$ cat config.mk
export PLATFORM = asap7
export DESIGN_NAME = sobol_mc_pi_estimator
export DESIGN_NICKNAME = d
export VERILOG_FILES = /design/src/rtl/sobol_pkg.sv /design/src/rtl/sobol_point_in_circle.sv /design/src/rtl/sobol_mc_pi_estimator.sv
export SDC_FILE = /design/constraint.sdc
export NUM_CORES = 1
export LEC_CHECK = 0
export ABC_AREA = 0
export BUFFER_PORTS_ARGS = -buffer_cell BUFx2_ASAP7_75t_R
export CORE_UTILIZATION = 40
export CORNER = BC
export CTS_CLUSTER_DIAMETER = 50
export DETAILED_ROUTE_END_ITERATION = 10
export PLACE_DENSITY = 0.62
export RECOVER_POWER = 50
export SETUP_SLACK_MARGIN = 30.0
export SLEW_MARGIN = 5
export SYNTH_ARGS = -nofsm -noshare
export SYNTH_HDL_FRONTEND = slang
export SYNTH_SLANG_ARGS = --single-unit
$ cat constraint.sdc
# times in ps, capacitances in fF
create_clock -name i_clk -period 870 [get_ports i_clk]
set_clock_uncertainty 20 [all_clocks]
set_input_delay 174 -clock i_clk [delete_from_list [all_inputs] [get_ports i_clk]]
set_output_delay 174 -clock i_clk [all_outputs]
set_load 1 [all_outputs]
$ cat src/rtl/sobol_pkg.sv
// Shared Sobol stream definitions: word layout and estimator FSM encoding.
// The generator and its consumers slice x and y from the same positions.
package sobol_pkg;

  localparam int SOBOL_W = 32;
  localparam int DIM_W   = 16;
  localparam int X_LSB   = 16;
  localparam int Y_LSB   = 0;

  typedef enum logic [1:0] {
    ST_IDLE  = 2'd0,
    ST_RUN   = 2'd1,
    ST_DRAIN = 2'd2,
    ST_DONE  = 2'd3
  } state_e;

endpackage

$ cat src/rtl/sobol_point_in_circle.sv
// Three-stage unit-circle test: register, square, sum/compare.
// A point is a hit when x^2 + y^2 < 2^32 (Q0.16 operands).
module sobol_point_in_circle
  import sobol_pkg::*;
(
  input  logic             i_clk,
  input  logic             i_rst,
  input  logic             i_valid,
  input  logic [DIM_W-1:0] i_x,
  input  logic [DIM_W-1:0] i_y,
  output logic             o_valid,
  output logic             o_hit
);

  logic             r_v1, r_v2, r_v3;
  logic [DIM_W-1:0] r_x, r_y;
  logic [31:0]      r_sq_x, r_sq_y;
  logic             r_hit;
  logic [31:0]      w_x32, w_y32;
  logic [32:0]      w_sum;

  assign w_x32 = {16'b0, r_x};
  assign w_y32 = {16'b0, r_y};
  assign w_sum = {1'b0, r_sq_x} + {1'b0, r_sq_y};

  // Only the valid bits need reset; data is qualified by them.
  always_ff @(posedge i_clk) begin
    if (i_rst) begin
      r_v1 <= 1'b0;
      r_v2 <= 1'b0;
      r_v3 <= 1'b0;
    end else begin
      r_v1 <= i_valid;
      r_v2 <= r_v1;
      r_v3 <= r_v2;
    end
  end

  always_ff @(posedge i_clk) begin
    r_x    <= i_x;
    r_y    <= i_y;
    r_sq_x <= w_x32 * w_x32;
    r_sq_y <= w_y32 * w_y32;
    r_hit  <= ~w_sum[32];
  end

  assign o_valid = r_v3;
  assign o_hit   = r_hit;

endmodule

$ cat src/rtl/sobol_mc_pi_estimator.sv
// Counts Sobol points inside the unit quarter circle over 2^N_LOG2 samples.
//   state | meaning
//   IDLE  | waiting for start; hit_count holds last result
//   RUN   | accepting samples until 2^N_LOG2 have been taken
//   DRAIN | letting the last samples clear the circle pipeline
//   DONE  | one-cycle done pulse, hit_count final
module sobol_mc_pi_estimator
  import sobol_pkg::*;
#(
  parameter int N_LOG2     = 10,
  parameter int PIPE_DEPTH = 3
) (
  input  logic               i_clk,
  input  logic               i_rst,
  input  logic               i_start,
  input  logic               i_sample_valid,
  input  logic [SOBOL_W-1:0] i_sample,
  output logic               o_busy,
  output logic               o_done,
  output logic [N_LOG2:0]    o_hit_count
);

  // Loaded with PIPE_DEPTH-1 and counted down to zero inclusive, so the
  // final in-flight sample lands in the accumulator before DONE.
  localparam logic [1:0] DRAIN_LOAD = 2'(PIPE_DEPTH - 1);

  state_e              r_state, w_next;
  logic [N_LOG2-1:0]   r_sample_cnt;
  logic [1:0]          r_drain_cnt;
  logic [N_LOG2:0]     r_acc;
  logic                w_accept, w_last, w_drain_tc;
  logic                w_pipe_valid, w_pipe_hit;

  assign w_accept   = (r_state == ST_RUN) && i_sample_valid;
  assign w_last     = w_accept && (r_sample_cnt == '1);
  assign w_drain_tc = (r_drain_cnt == 2'd0);

  sobol_point_in_circle u_pic (
    .i_clk   (i_clk),
    .i_rst   (i_rst),
    .i_valid (w_accept),
    .i_x     (i_sample[X_LSB +: DIM_W]),
    .i_y     (i_sample[Y_LSB +: DIM_W]),
    .o_valid (w_pipe_valid),
    .o_hit   (w_pipe_hit)
  );

  always_ff @(posedge i_clk) begin
    if (i_rst) r_state <= ST_IDLE;
    else       r_state <= w_next;
  end

  always_comb begin
    w_next = r_state;
    unique case (r_state)
      ST_IDLE:  if (i_start)    w_next = ST_RUN;
      ST_RUN:   if (w_last)     w_next = ST_DRAIN;
      ST_DRAIN: if (w_drain_tc) w_next = ST_DONE;
      ST_DONE:                  w_next = ST_IDLE;
      default:                  w_next = ST_IDLE;
    endcase
  end

  always_comb begin
    o_busy = 1'b0;
    o_done = 1'b0;
    unique case (r_state)
      ST_RUN, ST_DRAIN: o_busy = 1'b1;
      ST_DONE:          o_done = 1'b1;
      default:          ;
    endcase
  end

  always_ff @(posedge i_clk) begin
    if (i_rst) begin
      r_sample_cnt <= '0;
      r_drain_cnt  <= '0;
      r_acc        <= '0;
    end else begin
      if ((r_state == ST_IDLE) && i_start) begin
        r_sample_cnt <= '0;
        r_acc        <= '0;
      end else begin
        if (w_accept)                 r_sample_cnt <= r_sample_cnt + N_LOG2'(1);
        if (w_pipe_valid && w_pipe_hit) r_acc      <= r_acc + (N_LOG2+1)'(1);
      end
      if (w_last)
        r_drain_cnt <= DRAIN_LOAD;
      else if ((r_state == ST_DRAIN) && !w_drain_tc)
        r_drain_cnt <= r_drain_cnt - 2'd1;
    end
  end

  assign o_hit_count = r_acc;

endmodule

$ cat asap7_excerpts/config.mk
# From asap7/config.mk (excerpt)
# The design's config.mk overrides what is set with ?=.
export DONT_USE_CELLS          = *x1p*_ASAP7* *xp*_ASAP7*
export DONT_USE_CELLS          += SDF* ICG*
export MIN_ROUTING_LAYER       ?= M2
export MIN_CLK_ROUTING_LAYER   ?= M4
export MAX_ROUTING_LAYER       ?= M7
$ cat asap7_excerpts/tech.lef
# From asap7/lef/asap7_tech_1x_201209.lef (excerpt)
LAYER M1
  TYPE ROUTING ;
  DIRECTION VERTICAL ;
  PITCH 0.036 ;
  WIDTH 0.018 ;
END M1
LAYER M2
  TYPE ROUTING ;
  DIRECTION HORIZONTAL ;
  WIDTH 0.018 ;
  PITCH 0.045 0.036 ;
END M2
LAYER M3
  TYPE ROUTING ;
  DIRECTION VERTICAL ;
  PITCH 0.036 ;
  WIDTH 0.018 ;
END M3
LAYER M4
  TYPE ROUTING ;
  DIRECTION HORIZONTAL ;
  PITCH 0.048 ;
  WIDTH 0.024 ;
END M4
LAYER M5
  TYPE ROUTING ;
  DIRECTION VERTICAL ;
  PITCH 0.048 ;
  WIDTH 0.024 ;
END M5
LAYER M6
  TYPE ROUTING ;
  DIRECTION HORIZONTAL ;
  PITCH 0.064 ;
  WIDTH 0.032 ;
END M6
LAYER M7
  TYPE ROUTING ;
  DIRECTION VERTICAL ;
  PITCH 0.064 ;
  WIDTH 0.032 ;
  TYPE ROUTING ;
  DIRECTION VERTICAL ;
END M7
# From asap7/lef/asap7sc7p5t_28_R_1x_220121a.lef (excerpt)
SITE asap7sc7p5t
  CLASS CORE ;
  SIZE 0.054 BY 0.270 ;
END asap7sc7p5t
$ cat asap7_excerpts/setRC.tcl
# From asap7/setRC.tcl (excerpt)
# kohm/um and fF/um, for estimates until the routed wires are extracted.
set_layer_rc -layer M2 -resistance 4.62311E-02 -capacitance 1.84542E-01
set_layer_rc -layer M3 -resistance 3.63251E-02 -capacitance 1.53955E-01
set_layer_rc -layer M4 -resistance 2.03083E-02 -capacitance 1.89434E-01
set_layer_rc -layer M5 -resistance 1.93005E-02 -capacitance 1.71593E-01
set_layer_rc -layer M6 -resistance 1.18619E-02 -capacitance 1.76146E-01
set_layer_rc -layer M7 -resistance 1.25311E-02 -capacitance 1.47030E-01
set_wire_rc -signal -resistance 3.23151E-02 -capacitance 1.73323E-01
set_wire_rc -clock -resistance 5.13971E-02 -capacitance 1.44549E-01
$ cat asap7_excerpts/cells.lib
/* An excerpt, not the whole library; the values are those that the flow read. It holds, for a
   selection of cell families, the type with the most total area after synthesis of the first run.
   It also covers part of the worst setup path after synthesis of the first run. Some of that path's
   arcs have their delay table, in full. Further tables are examples, with their first few index
   points only. All files have the units and conditions of the first. Everything else is left out.
   */
/* asap7/lib/NLDM/asap7sc7p5t_AO_RVT_FF_nldm_211120.lib.gz */
library (asap7sc7p5t_AO_RVT_FF_nldm_211120) {
  delay_model : table_lookup;
  capacitive_load_unit (1,ff);
  leakage_power_unit : "1pW";
  time_unit : "1ps";
  voltage_unit : "1V";
  nom_temperature : 0;
  nom_voltage : 0.77;
  operating_conditions (PVT_0P77V_0C) {
    process : 1;
    temperature : 0;
    voltage : 0.77;
  }
  lu_table_template (delay_template_7x7_x1) {
    variable_1 : input_net_transition;
    variable_2 : total_output_net_capacitance;
  }
  cell (AO21x1_ASAP7_75t_R) {
    area : 0.08748;
    pin (Y) {
      direction : output;
      function : "(A1 * A2) + (B)";
      timing () {
        related_pin : "A2";
        timing_sense : positive_unate;
        timing_type : combinational;
        cell_fall (delay_template_7x7_x1) {
          index_1 ("5, 10, 20, 40, 80, 160, 320");
          index_2 ("0.72, 1.44, 2.88, 5.76, 11.52, 23.04, 46.08");
          values ( \
            "13.5205, 15.6911, 19.4653, 26.3651, 39.7711, 66.3741, 119.53", \
            "14.8948, 17.0571, 20.8193, 27.7271, 41.1169, 67.7302, 120.902", \
            "17.4909, 19.6835, 23.4778, 30.3877, 43.7983, 70.4115, 123.585", \
            "21.1703, 23.4258, 27.2584, 34.3194, 47.8001, 74.4034, 127.569", \
            "26.5069, 28.8672, 32.8303, 39.9146, 53.4545, 80.2446, 133.423", \
            "34.1768, 36.7735, 40.9373, 48.097, 61.5962, 88.3598, 141.811", \
            "45.7735, 48.6897, 53.2838, 60.7222, 74.4077, 100.927, 154.238" \
          );
        }
      }
    }
    pin (A1) {
      direction : input;
      capacitance : 0.620008;
    }
    pin (A2) {
      direction : input;
      capacitance : 0.634173;
    }
    pin (B) {
      direction : input;
      capacitance : 0.634463;
    }
  }
}
/* asap7/lib/NLDM/asap7sc7p5t_INVBUF_RVT_FF_nldm_220122.lib.gz */
library (asap7sc7p5t_INVBUF_RVT_FF_nldm_211120) {
  cell (INVx1_ASAP7_75t_R) {
    area : 0.04374;
    leakage_power () {
      value : 32.6162;
    }
    pin (Y) {
      direction : output;
      function : "!A";
    }
    pin (A) {
      direction : input;
      capacitance : 0.683716;
    }
  }
}
/* asap7/lib/NLDM/asap7sc7p5t_SIMPLE_RVT_FF_nldm_211120.lib.gz */
library (asap7sc7p5t_SIMPLE_RVT_FF_nldm_250407) {
  lu_table_template (delay_template_7x7) {
    variable_1 : input_net_transition;
    variable_2 : total_output_net_capacitance;
  }
  power_lut_template (power_template_7x7) {
    variable_1 : input_transition_time;
    variable_2 : total_output_net_capacitance;
  }
  cell (FAx1_ASAP7_75t_R) {
    area : 0.20412;
    cell_leakage_power : 145.43;
    leakage_power () {
      value : 145.43;
    }
    pin (CON) {
      direction : output;
      function : "(!A * !B) + (!A * !CI) + (!B * !CI)";
      internal_power () {
        related_pin : "CI";
        rise_power (power_template_7x7) {
          index_1 ("5, 10, 20");
          index_2 ("0.72, 1.44, 2.88");
          values ( \
            "0.563796, 0.567679, 0.570539", \
            "0.555499, 0.561588, 0.566847", \
            "0.542444, 0.551325, 0.55994" \
          );
        }
      }
    }
    pin (SN) {
      direction : output;
      function : "(A * B * !CI) + (A * !B * CI) + (!A * B * CI) + (!A * !B * !CI)";
      timing () {
        related_pin : "B";
        timing_sense : non_unate;
        timing_type : combinational;
        cell_fall (delay_template_7x7) {
          index_1 ("5, 10, 20, 40, 80, 160, 320");
          index_2 ("0.72, 1.44, 2.88, 5.76, 11.52, 23.04, 46.08");
          values ( \
            "26.0642, 35.2077, 53.072, 88.2657, 158.28, 298.339, 577.99", \
            "27.3898, 36.5802, 54.5155, 89.7752, 159.843, 299.853, 579.414", \
            "30.2927, 39.5261, 57.5141, 92.8292, 163.034, 303.031, 582.783", \
            "35.8554, 45.5019, 63.7409, 99.1487, 169.394, 309.532, 589.118", \
            "43.9678, 55.1111, 75.2914, 111.829, 182.271, 322.397, 602.209", \
            "55.5913, 68.6726, 92.3052, 133.974, 207.855, 348.594, 628.31", \
            "72.643, 88.2233, 116.248, 165.319, 250.596, 399.648, 681" \
          );
        }
      }
    }
    pin (A) {
      direction : input;
      capacitance : 2.04328;
    }
    pin (B) {
      direction : input;
      capacitance : 2.24198;
    }
    pin (CI) {
      direction : input;
      capacitance : 1.65129;
    }
  }
  cell (NOR2x1_ASAP7_75t_R) {
    area : 0.08748;
    cell_leakage_power : 45.8729;
    leakage_power () {
      value : 45.8729;
    }
    pin (Y) {
      direction : output;
      function : "(!A * !B)";
    }
    pin (A) {
      direction : input;
      capacitance : 1.08944;
    }
    pin (B) {
      direction : input;
      capacitance : 1.10419;
    }
  }
  cell (XNOR2x2_ASAP7_75t_R) {
    area : 0.16038;
    cell_leakage_power : 154.365;
    leakage_power () {
      value : 154.365;
    }
    pin (Y) {
      direction : output;
      function : "(A * B) + (!A * !B)";
    }
    pin (A) {
      direction : input;
      capacitance : 1.08224;
    }
    pin (B) {
      direction : input;
      capacitance : 1.01434;
    }
  }
  cell (XOR2x2_ASAP7_75t_R) {
    area : 0.16038;
    pin (Y) {
      direction : output;
      function : "(A * !B) + (!A * B)";
      timing () {
        related_pin : "A";
        timing_sense : non_unate;
        timing_type : combinational;
        cell_rise (delay_template_7x7) {
          index_1 ("5, 10, 20, 40, 80, 160, 320");
          index_2 ("1.44, 2.88, 5.76, 11.52, 23.04, 46.08, 92.16");
          values ( \
            "23.4709, 26.0977, 30.5693, 38.6187, 54.0005, 84.4399, 145.205", \
            "24.9618, 27.5928, 32.0635, 40.1134, 55.4939, 85.9426, 146.701", \
            "27.5547, 30.1879, 34.6614, 42.7134, 58.1006, 88.5449, 149.304", \
            "31.3886, 34.001, 38.463, 46.5056, 61.9142, 92.3565, 153.093", \
            "37.0121, 39.6316, 44.0942, 52.1406, 67.5065, 97.9539, 158.701", \
            "45.4209, 48.0438, 52.5235, 60.5976, 75.9754, 106.402, 167.142", \
            "58.165, 60.816, 65.3113, 73.4073, 88.825, 119.302, 180.009" \
          );
        }
      }
    }
    pin (A) {
      direction : input;
      capacitance : 0.995826;
    }
    pin (B) {
      direction : input;
      capacitance : 1.08174;
    }
  }
}
/* asap7/lib/NLDM/asap7sc7p5t_SEQ_RVT_FF_nldm_220123.lib */
library (asap7sc7p5t_SEQ_RVT_FF_nldm_220123) {
  cell (DFFHQNx1_ASAP7_75t_R) {
    area : 0.2916;
    leakage_power () {
      value : 150.698;
    }
    pin (QN) {
      direction : output;
      function : "IQN";
    }
    pin (CLK) {
      direction : input;
      capacitance : 0.52201;
    }
    pin (D) {
      direction : input;
      capacitance : 0.62135;
    }
    ff (IQN,IQNN) {
      clocked_on : "CLK";
      next_state : "!D";
    }
  }
}
# --- The excerpt's cells in the synthesized netlist of the first run ---
synth_cells_by_type:
  columns: ["cell_type", "count", "total_area_um2"]
  rows:
  - ["FAx1", 232, 47.356]
  - ["DFFHQNx1", 121, 35.284]
  - ["XNOR2x2", 217, 34.802]
  - ["NOR2x1", 224, 19.596]
  - ["INVx1", 413, 18.065]
  - ["XOR2x2", 101, 16.198]
  - ["AO21x1", 55, 4.811]
  - ["types not in the excerpt (44)", 749, 77.697]
  - ["total", 2112, 253.809]

# --- Cell delays on the worst setup path before layout of the first run ---
# Ideal clock, no wire load.
synth_launch:
  kind: "reg-to-reg"
  launch_clock_arrival_ps: 0.0
synth_arcs:
  columns: ["cell_type", "arc", "edges", "in_slew_ps", "load_fF", "cell_delay_ps", "t_out_ps"]
  rows:
  - ["DFFHQNx1", "CLK->QN", "rise->fall", 0.0, 2.45, 38.3, 38.3]
  - ["BUFx2", "A->Y", "fall->fall", 22.5, 8.99, 28.7, 67.0]
  - ["BUFx2", "A->Y", "fall->fall", 25.2, 9.01, 29.4, 96.4]
  - ["BUFx2", "A->Y", "fall->fall", 25.4, 8.45, 28.7, 125.1]
  - ["OR2x2", "B->Y", "fall->fall", 24.0, 2.24, 23.0, 148.1]
  - ["FAx1", "B->CON", "fall->rise", 10.3, 3.88, 33.0, 181.1]
  - ["FAx1", "CON->SN", "rise->fall", 58.9, 1.86, 22.2, 203.3]
  - ["INVx1", "A->Y", "fall->rise", 33.7, 2.15, 16.9, 220.3]
  - ["XNOR2x2", "A->Y", "rise->fall", 21.0, 1.65, 28.8, 249.0]
  - ["FAx1", "CI->SN", "fall->fall", 9.2, 2.09, 44.7, 293.7]
  - ["XOR2x2", "A->Y", "fall->rise", 37.2, 2.24, 32.3, 326.0]
  - ["FAx1", "B->SN", "rise->fall", 11.9, 0.68, 27.5, 353.5]
  - ["INVx1", "A->Y", "fall->rise", 20.2, 2.24, 14.1, 367.6]
  - ["FAx1", "B->SN", "rise->fall", 18.1, 3.33, 62.4, 430.0]
  - ["OA211x2", "C->Y", "fall->fall", 52.5, 1.24, 42.4, 472.4]
  - ["AOI21x1", "B->Y", "fall->rise", 11.5, 2.28, 13.6, 486.0]
  - ["AND5x1", "E->Y", "rise->rise", 26.5, 2.11, 35.3, 521.3]
  - ["OA221x2", "B2->Y", "rise->rise", 20.4, 1.05, 18.0, 539.3]
  - ["NOR2x1", "A->Y", "rise->fall", 7.6, 2.00, 10.9, 550.2]
  - ["MAJx2", "C->Y", "fall->fall", 14.4, 1.08, 21.3, 571.5]
  - ["MAJx2", "C->Y", "fall->fall", 8.8, 2.93, 23.1, 594.6]
  - ["OR5x1", "E->Y", "fall->fall", 13.3, 0.63, 32.5, 627.0]
  - ["AO21x1", "A2->Y", "fall->fall", 10.9, 1.08, 16.2, 643.2]
  - ["XOR2x2", "B->Y", "fall->rise", 8.9, 0.62, 23.5, 666.8]
synth_path_end:
  t_arrival_ps: 666.8
  required_time_ps: 834.9
  slack_ps: 168.2

==> parameters.txt, run 1 <==
Parameter                              Value

Drt
  Avg Vias per Cell ... 6.759
  Initial DRT Pass Iterations ... 4
  Via total after detailed routing ... 15990
  Routed wire length ... 4.678 mm
  M3 routed WL ... ~2.4 mm
  Remaining design rule violation count ... 0
  Initial DRC count ... 319
  Average wire per cell in the routed design ... between 1.5 and 2 µm
  M4 routed WL ... just over 300 µm
  Post-route M2 wirelength ... between 1.5 and 2 mm
  Antenna-violating nets left ... 0

Final layout
  Final layout net count ... between 2000 and 2500
  Ant diodes ... 0
  Share of final-layout standard cells stronger than drive strength 1 ... 0.3880
  Filler cell count in the final layout ... 3103
  Layout overhead on the synthesized area ... 5.871%
  Post-route cell area ... 268.7 µm²
  End-of-flow core utilization ... 0.4308

CTS
  Count of hold buffers inserted by post-cts repair ... 0
  Sink Count ... between 100 and 150
  Post-CTS Repair Setup Buffers ... 0
  CTS tree ... built
  Clock transition time at the flip-flop clock pins of the worst setup and hold paths ... around 11 ps
  H-tree lvl count ... 4
  # resized after CTS ... 0
  Number of buffers inserted during clock tree synthesis ... 17
  Worst-Skew Late Latency ... 64 ps
  Number of buffers on the longest clock path ... 2
  Clock root buffer ... BUFx8_ASAP7_75t_R

STA
  Number of slew-limit violations in the final report ... 0
  Worst rel slew slack ... 0.4692
  Final count of hold timing violations ... 0
  Period utilisation layout ... 0.8289
  Setup Total Neg Slack ... 0 ps
  Worst slew pin tran ... 169.8 ps
  Setup violations, final ... 0
  RSZ-0062 raised after global routing ... false
  Shortest period the worst path allows ... between 700 and 800 ps
  Fmax ... 1387 MHz

Critical path
  Class of the most critical setup path ... reg2reg
  CP Capture Type ... flop
  Data arrival, critical path ... approximately 750 ps
  Required time at the endpoint of the critical path ... around 900 ps
  Sort of element at the start of the critical path ... flop
  Max FO, Critical Path ... 23

Floorplanning
  Horiz. Die Dim ... 27.19 µm
  Core area ... between 600 and 700 µm²
  Floorplan die height ... 27.19 µm
  Placement Rows ... between 90 and 100
  Io pins ... 49
  Starting density of the core ... 0.4069
  Die Outline Area ... around 740 µm²

Run status
  Run status ... finished, final reports clean

Synth
  Instance count of the mapped netlist ... between 2000 and 2500
  Post-synthesis cell type count ... 51
  Netlist Area Pre-Place ... between 200 and 300 µm²
  Number of register bits inferred by synthesis ... 121
  Post-Synthesis Net Count ... ~2400
  Average cell area after synthesis ... about 0.12 µm²
  Portion of the post-synthesis area used by sequential elements ... 0.1390
  Number of warnings issued by yosys ... 1
  Primary FF master, synth ... DFFHQNx1_ASAP7_75t_R
  Async set or reset register ratio after synthesis ... 0

Placement
  Input/output buffers ... 48
  Routability-driven placement congestion ratio ... between 0.5 and 0.6
  Cell Area, Placed ... approximately 260 µm²
  Hpwl dp ... about 3.9 mm

Global route
  Global route total overflow ... 0
  Vias in the first global route ... around 16000
  Pin count of the biggest net entering global routing ... 24
  All-layer global routing usage ... 0.08013
  Global-route wire length before repair ... between 7 and 8 mm

Worst hold path
  Worst min path class ... reg2reg

Run
  Max Cap Viol ... 0
==> Yosys cell counts (3+ instances only) <==
| cell | instances | area, µm² |
|---|---|---|
| AOI211x1_ASAP7_75t_R | 4 | 0.6998 |
| MAJx2_ASAP7_75t_R | 106 | 13.91 |
| FAx1_ASAP7_75t_R | 232 | 47.36 |
| XNOR2x2_ASAP7_75t_R | 217 | 34.80 |
| OR3x2_ASAP7_75t_R | 4 | 0.4082 |
| BUFx3_ASAP7_75t_R | 8 | 0.6998 |
| AOI21x1_ASAP7_75t_R | 18 | 2.100 |
| BUFx2_ASAP7_75t_R | 67 | 4.884 |
| INVx2_ASAP7_75t_R | 3 | 0.1750 |
| AO222x2_ASAP7_75t_R | 4 | 0.6998 |
| OA33x2_ASAP7_75t_R | 7 | 1.021 |
| AO32x1_ASAP7_75t_R | 8 | 0.9331 |
| BUFx6f_ASAP7_75t_R | 3 | 0.4374 |
| AND2x2_ASAP7_75t_R | 76 | 6.648 |
| NOR2x1_ASAP7_75t_R | 224 | 19.60 |
| OR5x1_ASAP7_75t_R | 5 | 0.5832 |
| INVx1_ASAP7_75t_R | 413 | 18.06 |
| AO221x1_ASAP7_75t_R | 5 | 0.7290 |
| AOI22x1_ASAP7_75t_R | 3 | 0.4374 |
| OR3x1_ASAP7_75t_R | 49 | 4.287 |
| OA211x2_ASAP7_75t_R | 21 | 2.449 |
| XOR2x2_ASAP7_75t_R | 101 | 16.20 |
| AO21x1_ASAP7_75t_R | 55 | 4.811 |
| NAND2x1_ASAP7_75t_R | 69 | 6.036 |
| OR2x4_ASAP7_75t_R | 3 | 0.3499 |
| AO31x2_ASAP7_75t_R | 4 | 0.9331 |
| OR4x1_ASAP7_75t_R | 13 | 1.327 |
| OR2x2_ASAP7_75t_R | 96 | 8.398 |
| OA21x2_ASAP7_75t_R | 70 | 7.144 |
| DFFHQNx1_ASAP7_75t_R | 121 | 35.28 |
| XNOR2x1_ASAP7_75t_R | 10 | 1.750 |
| OA22x2_ASAP7_75t_R | 7 | 1.021 |
| AO22x1_ASAP7_75t_R | 3 | 0.3937 |
| AND3x1_ASAP7_75t_R | 40 | 3.499 |
| OAI21x1_ASAP7_75t_R | 20 | 2.333 |
| OAI22x1_ASAP7_75t_R | 3 | 0.4374 |
==> through the flow <==
| stage | setup WS (ps) | instances | hold WS (ps) |
|---|---|---|---|
| floorplan | 168.2 | 2112 | 12.77 |
| global placement | 160.0 | 2333 | 13.24 |
| detailed placement | 150.0 | 2333 | 13.31 |
| CTS | 147.6 | 2365 | 13.53 |
| global route | 120.0 | 2365 | 14.15 |
| finish | 148.9 | 2365 | 13.46 |
==> final cells by class <==
type / count / area, µm² / share of cell area
well taps: 231 / 6.736 / 0.02507
flip-flops and latches: 121 / 35.28 / 0.1313
repair buffers: 70 / 5.395 / 0.02008
clock inverters: 11 / 2.391 / 0.008899
multi-input cells: 1495 / 193.9 / 0.7218
clock buffers: 21 / 6.736 / 0.02507
inverters: 416 / 18.23 / 0.06782
==> path summary, 6_finish.rpt <==
check | depth (start not counted) | from | to | slack [ps]
min reg2reg | 1 | u_pic.r_v1 | u_pic.r_v2 | 13
max reg2reg | 19 | u_pic.r_x[1] | u_pic.r_sq_x[28] | 149
max | 19 | u_pic.r_x[1] | u_pic.r_sq_x[28] | 149
min | 1 | u_pic.r_v1 | u_pic.r_v2 | 13
==> per-layer routing <==
layer  vias to the layer above  GRT usage  share of wire
M2                        9268     0.1892           0.40
M1                        6002          -              -
M4                          65    0.01753          0.065
M3                         650     0.1666           0.52
M5                           0    0.01527          0.016
M7                           -          0              0
M6                           0          0              0
==> sequential cells by signal, summed over array words and instances (netlist names) <==
name and flops:
u_pic.r_sq_y 30, u_pic.r_x 16, u_pic.r_v2 1, r_state 2, u_pic.o_hit 1, u_pic.o_valid 1, u_pic.r_sq_x 30, u_pic.r_y 16
o_hit_count 11, r_drain_cnt 2, r_sample_cnt 10, u_pic.r_v1 1
==> placed cells by master (no fill, tap or decap), drive strengths merged, types with 7 or more instances in the layout <==
| cell | n |
|---|---|
| XNOR2 | 227 |
| BUF | 91 |
| OA21 | 70 |
| NOR2 | 225 |
| OA33 | 7 |
| DFFHQN | 121 |
| OR3 | 54 |
| OAI21 | 20 |
| FA | 232 |
| OR2 | 100 |
| AO21 | 56 |
| INV | 422 |
| AOI21 | 18 |
| OA211 | 21 |
| AO32 | 8 |
| AND2 | 76 |
| XOR2 | 101 |
| MAJ | 106 |
| AND3 | 40 |
| NAND2 | 69 |
| OA22 | 7 |
| OR4 | 13 |
==> critical path: stages, from the launching register on <==
cell and delay [ps]:
DFFHQNx1_ASAP7_75t_R 92, OR2x2_ASAP7_75t_R 38, FAx1_ASAP7_75t_R 58, INVx1_ASAP7_75t_R 20, XNOR2x2_ASAP7_75t_R 30, FAx1_ASAP7_75t_R 48
XOR2x2_ASAP7_75t_R 35, FAx1_ASAP7_75t_R 28, INVx1_ASAP7_75t_R 14, FAx1_ASAP7_75t_R 67, OA211x2_ASAP7_75t_R 50, AOI21x1_ASAP7_75t_R 15
AND5x1_ASAP7_75t_R 36, OA221x2_ASAP7_75t_R 18, NOR2x1_ASAP7_75t_R 11, MAJx2_ASAP7_75t_R 22, MAJx2_ASAP7_75t_R 24, OR5x1_ASAP7_75t_R 34
AO21x1_ASAP7_75t_R 17, XOR2x2_ASAP7_75t_R 24
==> kinds of logic after synthesis <==
| logic type | share of synthesized area |
|---|---|
| adders and majority gates | 0.2414 |
| AOI/OAI and AO/OA | 0.1079 |
| xor gates and xnor gates | 0.2078 |
| DFF | 0.1390 |
| and+or+nand+nor | 0.2073 |
| buffers and inverters | 0.09651 |
Power of run 1 is not shown: default switching activity piles up to over one toggle a cycle in this logic, so the estimate is an artifact.
==> run 2, diff against run 1 <==
--- a/config.mk
+++ b/config.mk
@@ -11,7 +11,7 @@
 export CORNER = BC
 export CTS_CLUSTER_DIAMETER = 50
 export DETAILED_ROUTE_END_ITERATION = 10
-export PLACE_DENSITY = 0.62
+export PLACE_DENSITY = 0.64
 export RECOVER_POWER = 50
 export SETUP_SLACK_MARGIN = 30.0
 export SLEW_MARGIN = 5
==> constraint.sdc (replaced) <==
# times in ps, capacitances in fF
create_clock -name i_clk -period 650 [get_ports i_clk]
set_clock_uncertainty 20 [all_clocks]
set_input_delay 130 -clock i_clk [delete_from_list [all_inputs] [get_ports i_clk]]
set_output_delay 130 -clock i_clk [all_outputs]
set_load 1 [all_outputs]
==> run 2 against run 1 <==
Final area grew 8.4%; hold slack gained 0.19 ps; highest routed layer unchanged; utilization grew 3.6 points; critical endpoint unchanged; via count grew 5.6%; clock-buffer cell count shrank 2; first-iteration DRC count grew 1.9%; non-clock buffer count grew 212; sequential cell count is the same; die area is the same; global-route usage is essentially flat; final cell count grew 9.0%.
==> parameters.txt, run 2 (synthesis gave the netlist of run 1 again) <==
Parameter                              Value

Drt
  Via total after detailed routing ... 16880 (+5.6%)
  Avg Vias per Cell ... 6.548 (-3.1%)
  Initial DRC count ... 325 (+1.9%)
  Routed wire length ... 4.709 mm (+0.66%)
  Remaining design rule violation count ... 0 (unchanged)
  Antenna-violating nets left ... 0 (unchanged)
  Average wire per cell in the routed design ... 1.827 µm (-7.6%)
  Initial DRT Pass Iterations ... 4 (unchanged)

Floorplanning
  Die Outline Area ... 739.2 µm² (unchanged)
  Io pins ... 49 (unchanged)
  Starting density of the core ... 0.4069 (unchanged)
  Core area ... 623.7 µm² (unchanged)
  Floorplan die height ... 27.19 µm (unchanged)
  Placement Rows ... 92 (unchanged)
  Horiz. Die Dim ... 27.19 µm (unchanged)

Critical path
  R2r startpoint ... u_pic.r_x[2]
  Number of cells on the worst reg-to-reg path ... 23 (+4)
  Worst setup startpoint ... u_pic.r_x[2]
  Class of the most critical setup path ... reg2reg
  Max FO, Critical Path ... 15 (-35%)
  Sort of element at the start of the critical path ... flop
  CP Capture Type ... flop
  Required time at the endpoint of the critical path ... 679 ps (-219 ps)
  Data arrival, critical path ... 649 ps (-100 ps)

Run status
  Run status ... finished, final reports clean

Final layout
  End-of-flow core utilization ... 0.4668 (+0.03600)
  Ant diodes ... 0 (unchanged)
  Post-route cell area ... 291.2 µm² (+8.4%)
  Most common library cell in the layout ignoring fill and taps ... INVx1_ASAP7_75t_R
  Final layout net count ... 2601 (+8.9%)
  Registers with the most flip-flops ... u_pic.r_sq_x: 30 flops, u_pic.r_sq_y: 30 flops
  Filler cell count in the final layout ... 2977 (-4.1%)
  Share of final-layout standard cells stronger than drive strength 1 ... 0.4668 (+0.07875)
  Most used cells in the layout excluding fill and tap cells ... INVx1_ASAP7_75t_R (406), FAx1_ASAP7_75t_R (232), XNOR2x2_ASAP7_75t_R (217)
  Layout overhead on the synthesized area ... 14.72%

CTS
  H-tree lvl count ... 4 (unchanged)
  Number of buffers inserted during clock tree synthesis ... 17 (unchanged)
  Number of buffers on the longest clock path ... 2 (unchanged)
  Worst-Skew Late Latency ... 64 ps (about the same)
  Clock transition time at the flip-flop clock pins of the worst setup and hold paths ... 11 ps (about the same)
  Count of hold buffers inserted by post-cts repair ... 0 (unchanged)
  CTS tree ... built
  Sink Count ... 121 (unchanged)
  Clock root buffer ... BUFx8_ASAP7_75t_R

STA
  Number of slew-limit violations in the final report ... 0 (unchanged)
  Final count of hold timing violations ... 0 (unchanged)
  Setup Total Neg Slack ... 0 ps (unchanged)
  Setup violations, final ... 0 (unchanged)
  Period utilisation layout ... 0.9538 (+0.1249)
  Worst path setup slack after routing ... 30.02 ps (-118.9 ps)
  Worst rel slew slack ... 0.5330 (+0.06381)
  Worst slew pin tran ... 149.4 ps (-20.42 ps)
  Fmax ... 1613 MHz (+16%)
  RSZ-0062 raised after global routing ... true
  Shortest period the worst path allows ... 620.0 ps (-101.1 ps)

Placement
  Hpwl dp ... 3.850 mm (-0.97%)
  Placement Setup Slack ... -8.849 ps (-158.8 ps)
  Routability-driven placement congestion ratio ... 0.5900 (+2.5%)
  Input/output buffers ... 48 (unchanged)
  Cell Area, Placed ... 266.0 µm² (+2.4%)

Global route
  Vias in the first global route ... 16680 (+5.7%)
  Pin count of the biggest net entering global routing ... 24 (unchanged)
  Global-route wire length before repair ... 7.794 mm (+1.6%)
  All-layer global routing usage ... 0.07984 (-0.0002882)
  Global route total overflow ... 0 (unchanged)

Worst hold path
  Worst min path class ... reg2reg
  Beginning of the worst hold path ... u_pic.r_v1
  Number of stages on the worst hold path ... 1 (unchanged)

Run
  Max Cap Viol ... 0 (unchanged)
-- run 2: cell types whose count changed in the layout (fill, tap and decap cells not counted), sizes merged --
cell / change
CKINVDC: +1
INV: +1
BUF: +210
-- run 2: through the flow --
stage               hold WS [ps]  std cells
finish                     13.65       2577
global route               15.15       2577
CTS                        13.94       2491
detailed placement         13.29       2393
global placement           13.36       2393
floorplan                  12.77       2112
-- run 2: path summary, 6_finish.rpt --
| kind | to | slack, ps |
|---|---|---|
| max | u_pic.r_sq_x[28] | 30 |
| min reg2reg | u_pic.r_v2 | 14 |
| max reg2reg | u_pic.r_sq_x[28] | 30 |
| min | u_pic.r_v2 | 14 |
-- run 2: critical path, cell delays in order (launching register included) --
cell	delay (ps)
DFFHQNx1_ASAP7_75t_R	38
BUFx6f_ASAP7_75t_R	20
BUFx2_ASAP7_75t_R	33
NOR2x2_ASAP7_75t_R	18
XNOR2x2_ASAP7_75t_R	25
XNOR2x2_ASAP7_75t_R	27
FAx1_ASAP7_75t_R	42
AND2x2_ASAP7_75t_R	26
FAx1_ASAP7_75t_R	30
INVx1_ASAP7_75t_R	15
FAx1_ASAP7_75t_R	29
INVx1_ASAP7_75t_R	14
FAx1_ASAP7_75t_R	40
BUFx3_ASAP7_75t_R	19
OA222x2_ASAP7_75t_R	21
OAI21x1_ASAP7_75t_R	8
AND5x2_ASAP7_75t_R	33
OA221x2_ASAP7_75t_R	18
NOR2x1_ASAP7_75t_R	9
MAJx2_ASAP7_75t_R	21
MAJx2_ASAP7_75t_R	23
OR5x1_ASAP7_75t_R	34
AO21x1_ASAP7_75t_R	17
XOR2x2_ASAP7_75t_R	23
-- run 2: layer usage --
layer	up-vias	part of all wire	wire [µm]	GRT usage
M1	6431	-	-	-
M2	9683	0.36	1704	0.1757
M3	698	0.55	2596	0.1776
M4	63	0.073	344	0.01743
M5	0	0.014	65	0.01375
M6	0	0	0	0
M7	-	0	0	0
-- run 2: final cells by class --
class                   instances  area [µm²]  area share
well taps                     231       6.736     0.02313
flip-flops and latches        121       35.58      0.1222
clock buffers                  19       6.182     0.02123
clock inverters                13       2.654    0.009114
inverters                     416       18.36     0.06304
multi-input cells            1495       195.7      0.6722
repair buffers                282       25.94     0.08908
-- run 2: what timing repair did --
action | in CTS | in global routing
setup buffers | 65 | 85
setup endpoints to repair | 22 | 22
cloned | 1 | 1
resized for setup | 32 | 43
pin swaps | 58 | 118
Power of run 2 is left out for the same reason.
==> run 3, diff against run 2 <==
--- a/config.mk
+++ b/config.mk
@@ -5,7 +5,7 @@
 export SDC_FILE = /design/constraint.sdc
 export NUM_CORES = 1
 export LEC_CHECK = 0
-export ABC_AREA = 0
+export ABC_AREA = 1
 export BUFFER_PORTS_ARGS = -buffer_cell BUFx2_ASAP7_75t_R
 export CORE_UTILIZATION = 40
 export CORNER = BC
@@ -13,7 +13,7 @@
 export DETAILED_ROUTE_END_ITERATION = 10
 export PLACE_DENSITY = 0.64
 export RECOVER_POWER = 50
-export SETUP_SLACK_MARGIN = 30.0
+export SETUP_SLACK_MARGIN = 10.0
 export SLEW_MARGIN = 5
 export SYNTH_ARGS = -nofsm -noshare
 export SYNTH_HDL_FRONTEND = slang
==> run 3 against run 2 <==
Maximum frequency hardly changed; die area is 0.53% lower; non-clock buffer count is 172 lower; sequential share of layout area is 0.91 points higher; critical path type unchanged; critical endpoint is now u_pic.r_sq_y[27]; worst setup slack hardly changed; utilization is 3.4 points lower; via count is 4.5% lower; synthesized cell count is 3.6% higher; wire length is 2.4% lower; final cell count is 5.0% lower; clock-buffer cell count stayed put.
==> parameters.txt, run 3 <==
Parameter                              Value

Run status
  Run status ... finished, final reports clean

CTS
  Worst-Skew Late Latency ... 64 ps (about the same)
  Clock transition time at the flip-flop clock pins of the worst setup and hold paths ... 11 ps (about the same)
  CTS tree ... built
  Number of buffers on the longest clock path ... 2 (unchanged)
  Number of buffers inserted during clock tree synthesis ... 17 (unchanged)
  Sink Count ... 121 (unchanged)
  Clock root buffer ... BUFx8_ASAP7_75t_R
  Count of hold buffers inserted by post-cts repair ... 0 (unchanged)
  H-tree lvl count ... 4 (unchanged)

Drt
  Avg Vias per Cell ... 6.585 (+0.56%)
  Routed wire length ... 4.594 mm (-2.4%)
  Initial DRC count ... 324 (-0.31%)
  Remaining design rule violation count ... 0 (unchanged)
  Average wire per cell in the routed design ... 1.877 µm (+2.7%)
  Initial DRT Pass Iterations ... 5 (+1)
  Via total after detailed routing ... 16110 (-4.5%)
  Antenna-violating nets left ... 0 (unchanged)

Synth
  Number of register bits inferred by synthesis ... 121 (unchanged)
  Netlist Area Pre-Place ... 252.4 µm² (-0.57%)
  Area fraction in compound gates after synthesis ... 0.1373 (+0.02940)
  Share of the synthesized area in the top cell type ... 0.1877 (+0.001078)
  Instance count of the mapped netlist ... 2189 (+3.6%)
  Post-synthesis cell type count ... 40 (-22%)
  Portion of the post-synthesis area used by sequential elements ... 0.1398 (+0.0008032)
  Number of warnings issued by yosys ... 1 (unchanged)
  Async set or reset register ratio after synthesis ... 0 (unchanged)
  Main combinational cell family by area after synthesis ... simple AND/OR/NAND/NOR gates
  Synth area leaders ... FAx1_ASAP7_75t_R (19%), XOR2x2_ASAP7_75t_R (17%), DFFHQNx1_ASAP7_75t_R (14%)
  Library cell occupying the most area in the post-synthesis netlist ... FAx1_ASAP7_75t_R
  Post-Synthesis Net Count ... 2457 (+3.2%)
  Xor and xnor fraction of the mapped netlist area ... 0.1993 (-0.008563)
  Post-synthesis share of cell area spent on and, or, nand and nor gates ... 0.2176 (+0.01027)
  Most common cell in the synthesized netlist ... INVx1_ASAP7_75t_R
  Primary FF master, synth ... DFFHQNx1_ASAP7_75t_R
  Top cells by instance count after synthesis ... INVx1_ASAP7_75t_R (498), NOR2x1_ASAP7_75t_R (292), XOR2x2_ASAP7_75t_R (271)
  Average cell area after synthesis ... 0.1153 µm² (-4.1%)
  Post-synthesis share of cell area spent on full adders, half adders and majority gates ... 0.1949 (-0.04644)

Floorplanning
  Io pins ... 49 (unchanged)
  Floorplan die height ... 27.12 µm (-0.26%)
  Core area ... 622.4 µm² (-0.21%)
  Starting density of the core ... 0.4055 (-0.001466)
  Horiz. Die Dim ... 27.12 µm (-0.26%)
  Placement Rows ... 92 (unchanged)
  Die Outline Area ... 735.3 µm² (-0.53%)

Critical path
  List of cells traversed by the critical path ... BUFx3 > INVx2 > NAND2x1 > FAx1 > INVx1 > FAx1 > AND2x2 > FAx1 > INVx1 > FAx1 > FAx1 > BUFx3 > NOR2x1 > INVx1 > AND2x2 > INVx1 > AOI21x1 > OAI21x1 > OAI21x1 > AOI21x1 > OAI21x1 > AOI21x1 > XOR2x2
  R2r startpoint ... u_pic.r_y[4]
  Crit path top cell by count ... FAx1_ASAP7_75t_R
  FF-to-FF setup slack ... 30 ps (about the same)
  Number of cells on the worst reg-to-reg path ... 23 (unchanged)
  Data arrival, critical path ... 649 ps (about the same)
  Worst path top cell family by delay ... adder cells
  Class of the most critical setup path ... reg2reg
  Max FO, Critical Path ... 14 (-1)
  Required time at the endpoint of the critical path ... 679 ps (about the same)
  Cell at the slowest stage of the critical path ... DFFHQNx1_ASAP7_75t_R
  Delay of the slowest cell on the worst path ... 63 ps (+21 ps)
  Buffers & Inverters on Critical Path ... 7 (+2)
  Crit Reg-Reg Endpoint ... u_pic.r_sq_y[27]
  Sort of element at the start of the critical path ... flop
  CP Capture Type ... flop

STA
  Final count of hold timing violations ... 0 (unchanged)
  Worst slew pin tran ... 101.7 ps (-47.69 ps)
  Shortest period the worst path allows ... 620.0 ps (+0.03600 ps)
  RSZ-0062 raised after global routing ... true
  Fmax ... 1613 MHz (about the same)
  Period utilisation layout ... 0.9539 (about the same)
  Setup violations, final ... 0 (unchanged)
  Worst rel slew slack ... 0.6821 (+0.1490)
  Post-route worst hold slack ... 10.33 ps (-3.319 ps)
  Number of slew-limit violations in the final report ... 0 (unchanged)
  Setup Total Neg Slack ... 0 ps (unchanged)

Global route
  Global route total overflow ... 0 (unchanged)
  GRT busiest layer ... M2
  Global-route wire length before repair ... 7.692 mm (-1.3%)
  All-layer global routing usage ... 0.07962 (-0.0002208)
  Fraction of M3 tracks used by global routing ... 0.1718 (-0.005751)
  M2 track demand over resource in global routing ... 0.1785 (+0.002763)
  M4 global-route usage ... 0.01694 (-0.0004825)
  Vias in the first global route ... 16290 (-2.4%)
  Pin count of the biggest net entering global routing ... 22 (-8.3%)

Final layout
  Final layout net count ... 2518 (-3.2%)
  Sequential standard cell area ... 35.36 µm² (-0.61%)
  Share of final-layout standard cells stronger than drive strength 1 ... 0.2978 (-0.1689)
  Layout overhead on the synthesized area ... 6.685%
  Final standard cell count with taps included and fillers excluded ... 2447 (-5.0%)
  Most common library cell in the layout ignoring fill and taps ... INVx1_ASAP7_75t_R
  Multi-input logic area ... 189.0 µm² (-3.4%)
  End-of-flow core utilization ... 0.4326 (-0.03425)
  Ant diodes ... 0 (unchanged)
  Registers with the most flip-flops ... u_pic.r_sq_x: 30 flops, u_pic.r_sq_y: 30 flops
  Most used cells in the layout excluding fill and tap cells ... INVx1_ASAP7_75t_R (499), NOR2x1_ASAP7_75t_R (292), XOR2x2_ASAP7_75t_R (271)
  Filler cell count in the final layout ... 3090 (+3.8%)

Placement
  Input/output buffers ... 48 (unchanged)
  Hpwl dp ... 3.971 mm (+3.1%)
  Placed Cells incl. Taps ... 2403 (+0.42%)
  Routability-driven placement congestion ratio ... 0.6274 (+6.3%)

Worst hold path
  Number of stages on the worst hold path ... 1 (unchanged)
  Worst min path class ... reg2reg
  Hold-critical path endpoint ... u_pic.o_valid
  Beginning of the worst hold path ... u_pic.r_v2

Run
  Max Cap Viol ... 0 (unchanged)
==> run 3: kinds of logic (layout without fill, tap and decap cells) <==
group / Yosys count / after routing
adders and majority gates: 246 / 246
and+or+nand+nor: 610 / 610
DFF: 121 / 121
AOI/OAI and AO/OA: 321 / 321
buffers and inverters: 578 / 652
xor gates and xnor gates: 313 / 313
==> run 3: final cells by class <==
type,count,area share
clock buffer,19,0.02296
clock inverter,13,0.005578
sequential,121,0.1313
timing repair buffer,110,0.03450
multi-input combinational,1490,0.7020
inverter,510,0.08373
tap,184,0.01993
==> run 3: what timing repair did <==
item / 4_1_cts / 5_1_grt
gates cloned: 0 / 0
setup endpoints to repair: 6 / 10
pin swaps: 3 / 12
setup buffers: 2 / 10
gates resized for setup: 1 / 6
==> run 3: how the worst max path moves through the flow <==
stage / endpoint / slack [ps] / from / depth (start not counted)
floorplan: u_pic.r_sq_x[28] / 32 / u_pic.r_x[5] / 24
global placement: u_pic.r_sq_x[30] / 18 / u_pic.r_x[1] / 21
detailed placement: u_pic.r_sq_x[30] / 10 / u_pic.r_x[1] / 21
CTS: u_pic.r_sq_y[24] / 11 / u_pic.r_y[8] / 21
global route: u_pic.r_sq_x[28] / 5 / u_pic.r_x[2] / 23
finish: u_pic.r_sq_y[27] / 30 / u_pic.r_y[4] / 23
==> run 3: per-layer routing <==
layer / up-vias / wire length [µm]
M2: 9158 / 1703
M4: 66 / 353
M5: 0 / 83
M3: 665 / 2452
M6: 0 / 0
M1: 6225 / -
M7: - / 0
==> run 3: stage by stage <==
| stage | cell area, µm² | setup WS, ps |
|---|---|---|
| finish | 269.2 | 29.99 |
| global route | 269.2 | 5.109 |
| CTS | 268.5 | 11.26 |
| detailed placement | 260.6 | 10.18 |
| global placement | 260.6 | 17.55 |
| floorplan | 252.4 | 31.70 |
Power of run 3 is left out for the same reason.
